## config.mk

```make
export PLATFORM = ihp-sg13g2
export DESIGN_NAME = bit_wise
export DESIGN_NICKNAME = d
export VERILOG_FILES = /design/src/rtl/bit_wise_pkg.sv /design/src/rtl/bit_wise_reduce.sv /design/src/rtl/bit_wise.sv
export SDC_FILE = /design/constraint.sdc
export NUM_CORES = 1
export LEC_CHECK = 0
export ABC_AREA = 1
export BUFFER_PORTS_ARGS = -buffer_cell sg13g2_buf_2
export CORE_AREA = 18 18 81 84
export CTS_CLUSTER_SIZE = 4
export DETAILED_ROUTE_END_ITERATION = 16
export DIE_AREA = 0 0 99 102
export SLEW_MARGIN = 25
export SYNTH_ARGS = -nofsm -noshare
export SYNTH_HDL_FRONTEND = slang
export SYNTH_HIERARCHICAL = 1
export SYNTH_SLANG_ARGS = --single-unit
```

## constraint.sdc

```tcl
create_clock -name clk -period 0.8 [get_ports clk]
set_input_delay 0 -clock clk [delete_from_list [all_inputs] [get_ports clk]]
set_output_delay 0 -clock clk [all_outputs]
set_load 0.1 [all_outputs]
```

## src/rtl/bit_wise_pkg.sv

```systemverilog
// bit_wise_pkg: shared definitions for the bit_wise parity/all-ones stage.
//   BIT_WISE_DEF_WIDTH - default input word width
//   bit_wise_cnt_width - width needed to hold a set-bit count of a WIDTH-bit word
//   bit_wise_res_t     - packed {even, odd, all_one} result bundle
package bit_wise_pkg;

  localparam int unsigned BIT_WISE_DEF_WIDTH = 8;

  // Bits needed to represent 0..width inclusive.
  function automatic int unsigned bit_wise_cnt_width(input int unsigned width);
    return $clog2(width + 1);
  endfunction

  typedef struct packed {
    logic even;
    logic odd;
    logic all_one;
  } bit_wise_res_t;

  // Result for an all-zero word; also the reset value of the output flags.
  localparam bit_wise_res_t BIT_WISE_RES_ZERO = '{even: 1'b1, odd: 1'b0, all_one: 1'b0};

endpackage

```

## src/rtl/bit_wise_reduce.sv

```systemverilog
// bit_wise_reduce: purely combinational reduction of one word.
//   word      (in)  WIDTH-bit word to evaluate
//   res       (out) {even, odd, all_one} flags for word
//   pop_count (out) number of set bits in word; present only with BIT_WISE_POPCOUNT_EN
module bit_wise_reduce
  import bit_wise_pkg::*;
#(
  parameter int unsigned WIDTH = BIT_WISE_DEF_WIDTH
) (
  input  logic [WIDTH-1:0]                        word,
`ifdef BIT_WISE_POPCOUNT_EN
  output logic [bit_wise_cnt_width(WIDTH)-1:0]    pop_count,
`endif
  output bit_wise_res_t                           res
);

  always_comb begin
    res         = BIT_WISE_RES_ZERO;
    res.odd     = ^word;
    res.even    = ~res.odd;
    res.all_one = &word;
  end

`ifdef BIT_WISE_POPCOUNT_EN
  localparam int unsigned CntW = bit_wise_cnt_width(WIDTH);

  always_comb begin
    pop_count = '0;
    for (int i = 0; i < int'(WIDTH); i++) begin
      pop_count = pop_count + {{(CntW-1){1'b0}}, word[i]};
    end
  end
`endif

endmodule

```

## src/rtl/bit_wise.sv

```systemverilog
// bit_wise: registered parity / all-ones status stage.
// Optional feature macro: BIT_WISE_POPCOUNT_EN adds the registered pop_count output.
//   clk       (in)  rising-edge clock
//   rst_n     (in)  synchronous active-low reset
//   in_valid  (in)  sample input_bus this cycle
//   input_bus (in)  WIDTH-bit word
//   out_valid (out) one-cycle pulse, one cycle after each accepted word
//   even      (out) captured word has an even number of set bits
//   odd       (out) captured word has an odd number of set bits (~even)
//   all_one   (out) captured word is all ones
//   pop_count (out) set-bit count of captured word (BIT_WISE_POPCOUNT_EN only)
// Flags hold their last value while in_valid is low.
module bit_wise
  import bit_wise_pkg::*;
#(
  parameter int unsigned WIDTH = BIT_WISE_DEF_WIDTH
) (
  input  logic                                 clk,
  input  logic                                 rst_n,
  input  logic                                 in_valid,
  input  logic [WIDTH-1:0]                     input_bus,
  output logic                                 out_valid,
  output logic                                 even,
  output logic                                 odd,
`ifdef BIT_WISE_POPCOUNT_EN
  output logic [bit_wise_cnt_width(WIDTH)-1:0] pop_count,
`endif
  output logic                                 all_one
);

  bit_wise_res_t res_comb;
  bit_wise_res_t res_d, res_q;
  logic          valid_d, valid_q;

`ifdef BIT_WISE_POPCOUNT_EN
  localparam int unsigned CntW = bit_wise_cnt_width(WIDTH);
  logic [CntW-1:0] cnt_comb, cnt_d, cnt_q;
`endif

  bit_wise_reduce #(
    .WIDTH (WIDTH)
  ) u_reduce (
    .word      (input_bus),
`ifdef BIT_WISE_POPCOUNT_EN
    .pop_count (cnt_comb),
`endif
    .res       (res_comb)
  );

  // Capture only on accepted words; otherwise hold so X on an idle bus cannot leak.
  always_comb begin
    valid_d = in_valid;
    res_d   = res_q;
    if (in_valid) begin
      res_d = res_comb;
    end
  end

`ifdef BIT_WISE_POPCOUNT_EN
  always_comb begin
    cnt_d = cnt_q;
    if (in_valid) begin
      cnt_d = cnt_comb;
    end
  end
`endif

  always_ff @(posedge clk) begin
    if (!rst_n) begin
      valid_q <= 1'b0;
      res_q   <= BIT_WISE_RES_ZERO;
    end else begin
      valid_q <= valid_d;
      res_q   <= res_d;
    end
  end

`ifdef BIT_WISE_POPCOUNT_EN
  always_ff @(posedge clk) begin
    if (!rst_n) begin
      cnt_q <= '0;
    end else begin
      cnt_q <= cnt_d;
    end
  end

  assign pop_count = cnt_q;
`endif

  assign out_valid = valid_q;
  assign even      = res_q.even;
  assign odd       = res_q.odd;
  assign all_one   = res_q.all_one;

endmodule

```

==> impl_metrics.tcl, run 1 <==
set metrics [dict create \
    status "finished clean" \
    gp_congestion 0.498 \
    vias_per_cell 4.45 \
    portBuffers 14 \
    crit_arrival_ns 0.61 \
    drive_gt1_share_pct 32.8 \
    p_total_mw 0.600 \
    fillers 304 \
    path_max_fanout 3 \
    clk_latency_ns 0.13 \
    hold-worst-slack_ns 0.0328 \
    drc 0 \
    area_delta_synth_final_pct 29.4 \
    die_y_um 102 \
    vias 298 \
    cts_buffers 3 \
    start_kind "input port" \
    fin_ws_ns 0.211 \
    p_leak_nw 202 \
    yosysSeqAreaShare_pct 32.7 \
    rsz0062_at_grt "no" \
    wl_metal3_um 596 \
    clock-root-buffer "buf_2" \
    synthCells 47 \
    rr_startpoint "odd" \
    synthDistinctLibCells 11 \
    final_nets 80 \
    final.min_clock_period_ns 0.589 \
    hp-class "in2reg" \
    r2r-end "odd" \
    core_area_um2 4010 \
    setup_viol 0 \
    cts_hold_buf 0 \
    drt-metal2-wl_um 470 \
    drt_wl_total_um 1070 \
    fin_skew_ns 0 \
    syn_area_um2 599 \
    yosysWarnings 4 \
    rrSetupSlack_ns 0.35 \
    synth_top_cells_by_count "nand2_1, xnor2_1, inv_1, dfrbpq_1, xor2_1" \
    wire_per_inst_um 15.9 \
    wl_metal4_um 0 \
    detail_route.first_pass.iterations 3 \
    yosysTopAreaCellShare_pct 32.7 \
    place_ws_ns 0.0589 \
    n_antenna_cell 0 \
    ys_top_cells_by_area "dfrbpq_1, nand2_1, xnor2_1" \
    yosys.area.top_type "dfrbpq_1" \
    ir_drop_mv 2.06 \
    max_freq_ghz 1.70 \
    clockBufferDepth 2 \
    die_w_um 99 \
    period_share_pct 73.7 \
    dieArea_um2 10100 \
    drv_cap 0 \
    grt_antenna_before_repair 0 \
    slew_violations 0 \
    grt.overflow.total 0 \
    r2r_cells 3 \
    dp.final_hpwl_um 933 \
    min_from "rst_n" \
    p_per_area_nw_per_um2 775 \
    grt_max_degree 6 \
    hold_viol 0 \
    ys_ff_latch 4 \
    htreeDepth 1 \
    tritoncts "done" \
    worst-slew-pin-transition_ns 0.216 \
    drt_iter0_drc 16 \
    cts_setup_buffers 0 \
    cts.sinks 4 \
    cp-endpoint "odd" \
    grtUsageTotal_pct 1.68 \
    startpoint "input_bus[0]" \
    clkTransAtPathRegs_ns 0.03 \
    drv_fanout 0 \
    worstPathRequired_ns 0.82 \
    crit_type "in2reg" \
    slew_headroom_pct 91.4 \
    syn_avg_cell_area_um2 12.7 \
    rows 17 \
    drtAntennaViolNets 0 \
    start_util_pct 14.9 \
    synth_top_flop_cell "dfrbpq_1" \
    grt_pass1_vias 326 \
    crit_path_end_kind "register" \
    ctsResizeCount 0 \
    io_pins 15 \
    grt_pass1_wl_um 1810 \
    yosysMostFrequentCell "nand2_1" \
    tns_ns 0 \
    taps 0 \
]
layout by cell type, fill, tap and decap left out, drive strengths merged:
master / Yosys / routed
dfrbpq: 4 / 4
xnor2: 7 / 7
nand3: 1 / 1
nand2: 22 / 22
nor2b: 2 / 2
buf: 0 / 17
tiehi: 1 / 4
nor4: 1 / 1
xor2: 3 / 3
inv: 6 / 6
how the worst min path moves through the flow:
| stage | to | slack (ns) | cells after the start |
|---|---|---|---|
| floorplan | out_valid | 0.08 | 2 |
| global placement | out_valid | 0.17 | 3 |
| detailed placement | out_valid | 0.17 | 3 |
| CTS | out_valid | 0.03 | 3 |
| global route | out_valid | 0.03 | 3 |
| finish | out_valid | 0.03 | 3 |
report_power, final:
part           switching (mW)  internal (mW)
Combinational           0.121         0.0686
Clock                  0.0471         0.0730
Sequential            0.00412          0.286
layout make-up:
class / count / area [um2] / area share [%]
tie cells: 4 / 29.0 / 3.75
repair buffers: 14 / 127 / 16.4
multi-input cells: 36 / 357 / 46.1
flip-flops and latches: 4 / 196 / 25.3
inverters: 6 / 38.1 / 4.92
clock buffers: 3 / 27.2 / 3.51
stage by stage:
step,utilization (%),cell area [um2],instances
final,19.3,775,67
after global routing,19.3,775,67
after CTS,19.3,775,67
after detailed placement,18.6,748,64
after global placement,18.6,748,64
after floorplan,-,621,50
flip-flops by register name, summed over array words and instances, names as in the netlist:
register / flops
even: 1
all_one: 1
odd: 1
out_valid: 1
routing by layer:
layer,share of wire (%),up-vias,track usage [%]
Metal4,0,0,0
Metal2,44,120,3.76
Metal5,0,-,0
Metal3,56,0,3.01
Metal1,-,178,-
cell families after synthesis:
family	count (synthesis)	synth area share [%]
buffers and inverters	6	6.36
AND/OR/NAND/NOR	26	35.5
flip-flops	4	32.7
XOR/XNOR	10	24.2
other	1	1.21
worst max-delay path, stage by stage:
cell and delay, ns:
buf_2 0.07, xor2_1 0.13, xnor2_1 0.12, nand2_1 0.07, nand2_1 0.04, inv_1 0.03
nand2_1 0.03, nand2_1 0.06, nor2b_2 0.05
(Power assumes the default switching activity.)
==> run 2, diff against run 1 <==
- ABC_AREA: 1 -> 0
==> impl_metrics.tcl, run 2 <==
set metrics [dict create \
    start_util_pct 10.9 \
    vias_per_cell 4.39 \
    cts_buffers 3 \
    period_share_pct 76.7 \
    status "finished clean" \
    core_area_um2 4010 \
    n_antenna_cell 0 \
    cts_hold_buf 0 \
    io_pins 15 \
    wl_metal3_um 534 \
    worstPathRequired_ns 0.83 \
    yosysMostFrequentCell "xnor2_1" \
    ir_drop_mv 0.736 \
    gp_congestion 0.518 \
    yosysSeqAreaShare_pct 44.8 \
    synthDistinctLibCells 11 \
    crit_type "in2reg" \
    max_freq_ghz 1.63 \
    grt.overflow.total 0 \
    setup_viol 0 \
    path_max_fanout 2 \
    clockBufferDepth 2 \
    vias 193 \
    die_w_um 99 \
    drtAntennaViolNets 0 \
    hold_viol 0 \
    grt_antenna_before_repair 0 \
    synthCells 24 \
    drt_wl_total_um 908 \
    clock-root-buffer "buf_2" \
    synth_top_flop_cell "dfrbpq_1" \
    fin_skew_ns 0 \
    final_nets 57 \
    final_cell_mix "buf_2, xnor2_1, tiehi" \
    hp-class "in2reg" \
    taps 0 \
    wire_per_inst_um 20.6 \
    worst-slew-pin-transition_ns 0.217 \
    synthXorXnorAreaFrac_pct 26.6 \
    wl_metal4_um 0 \
    grt_max_degree 6 \
    rows 17 \
    dp.cells 41 \
    clkTransAtPathRegs_ns 0.03 \
    htreeDepth 1 \
    rsz0062_at_grt "no" \
    dieArea_um2 10100 \
    slew_violations 0 \
    area_delta_synth_final_pct 41.1 \
    fillers 299 \
    die_y_um 102 \
    ctsResizeCount 0 \
    crit_path_end_kind "register" \
    drive_gt1_share_pct 43.2 \
    grt_pass1_vias 222 \
    cts_setup_buffers 0 \
    drv_cap 0 \
    tritoncts "done" \
    tns_ns 0 \
    drc 0 \
    yosysTopAreaCellShare_pct 44.8 \
    detail_route.first_pass.iterations 2 \
    grt_pass1_wl_um 1350 \
    portBuffers 14 \
    start_kind "input port" \
    grtUsageTotal_pct 1.37 \
    yosys.area.top_type "dfrbpq_1" \
    synthSimpleGateAreaFrac_pct 18.7 \
    final.min_clock_period_ns 0.614 \
    multi_input_area_um2 234 \
    regArea_um2 200 \
    synth.area.mux_share_pct 8.30 \
    synth_compound_area_share_pct 0 \
    ys_top_cells_by_area "dfrbpq_1, xnor2_1, mux2_1" \
    synth_top_cells_by_count "xnor2_1, dfrbpq_1, and2_1, mux2_1, nand4_1" \
    clk_latency_ns 0.14 \
    syn_area_um2 437 \
    slew_headroom_pct 91.4 \
    p_per_area_nw_per_um2 961 \
    cts.sinks 4 \
    layout_commonest_cell "buf_2" \
    ys_ff_latch 4 \
    synth_comb_area_leader "XOR/XNOR gates" \
    yosysWarnings 4 \
    crit_arrival_ns 0.64 \
    syn_avg_cell_area_um2 18.2 \
    p_leak_nw 214 \
    layout.cells.non_filler 44 \
    drt-metal2-wl_um 374 \
    p_total_mw 0.593 \
    drt_iter0_drc 14 \
    drv_fanout 0 \
]
==> run 2: cell types whose count changed after synthesis, sizes merged <==
cell,change
nand2,-21
and2,+3
xor2,-2
inv,-6
nor2,+1
nor2b,-2
nand4,+2
nor4,-1
mux2,+2
nand2b,+1
==> run 2: final timing paths <==
path | from | to | slack [ns] | depth (start not counted)
max reg2reg | odd | odd | 0.33 | 2
max | input_bus[0] | odd | 0.19 | 6
min | rst_n | even | 0.02 | 2
min reg2reg | even | even | 0.32 | 2
==> run 2: logic make-up (layout without fill, tap and decap cells) <==
| family | after synthesis | in the layout |
|---|---|---|
| DFF | 4 | 4 |
| and+or+nand+nor | 9 | 9 |
| muxes | 2 | 2 |
| xor gates and xnor gates | 8 | 8 |
| other | 1 | 4 |
| buffers and inverters | 0 | 17 |
==> run 2: report_power, final <==
part	switching (mW)	internal, mW
Combinational	0.106	0.0640
Clock	0.0521	0.0731
Sequential	0.00496	0.292
Total	0.164	0.429
==> run 2: area by class of cell <==
cell class	count	area share [%]
clock buffer	3	4.41
multi-input combinational	19	37.9
sequential	4	32.4
tie	4	4.71
timing repair buffer	14	20.6
==> run 2: worst max-delay path, cell delays in order <==
cell and delay (ns):
buf_2 0.06, xnor2_1 0.09, xnor2_1 0.15, xor2_1 0.15
mux2_1 0.11, and2_1 0.08
==> run 2: metal layers <==
metal	vias up	part of all wire, %	GRT usage (%)
Metal3	0	59	2.82
Metal4	0	0	0
Metal2	74	41	2.59
Metal1	119	-	-
Metal5	-	0	0
==> run 2: per-stage QoR <==
stage               hold WS [ns]  setup WS, ns  instance area [um2]  util [%]
finish                    0.0222         0.186                  617      15.4
detailed placement         0.167        0.0235                  590      14.7
global placement           0.167        0.0406                  590      14.7
global route              0.0168         0.109                  617      15.4
floorplan                 0.0807        0.0776                  463         -
CTS                       0.0249         0.167                  617      15.4
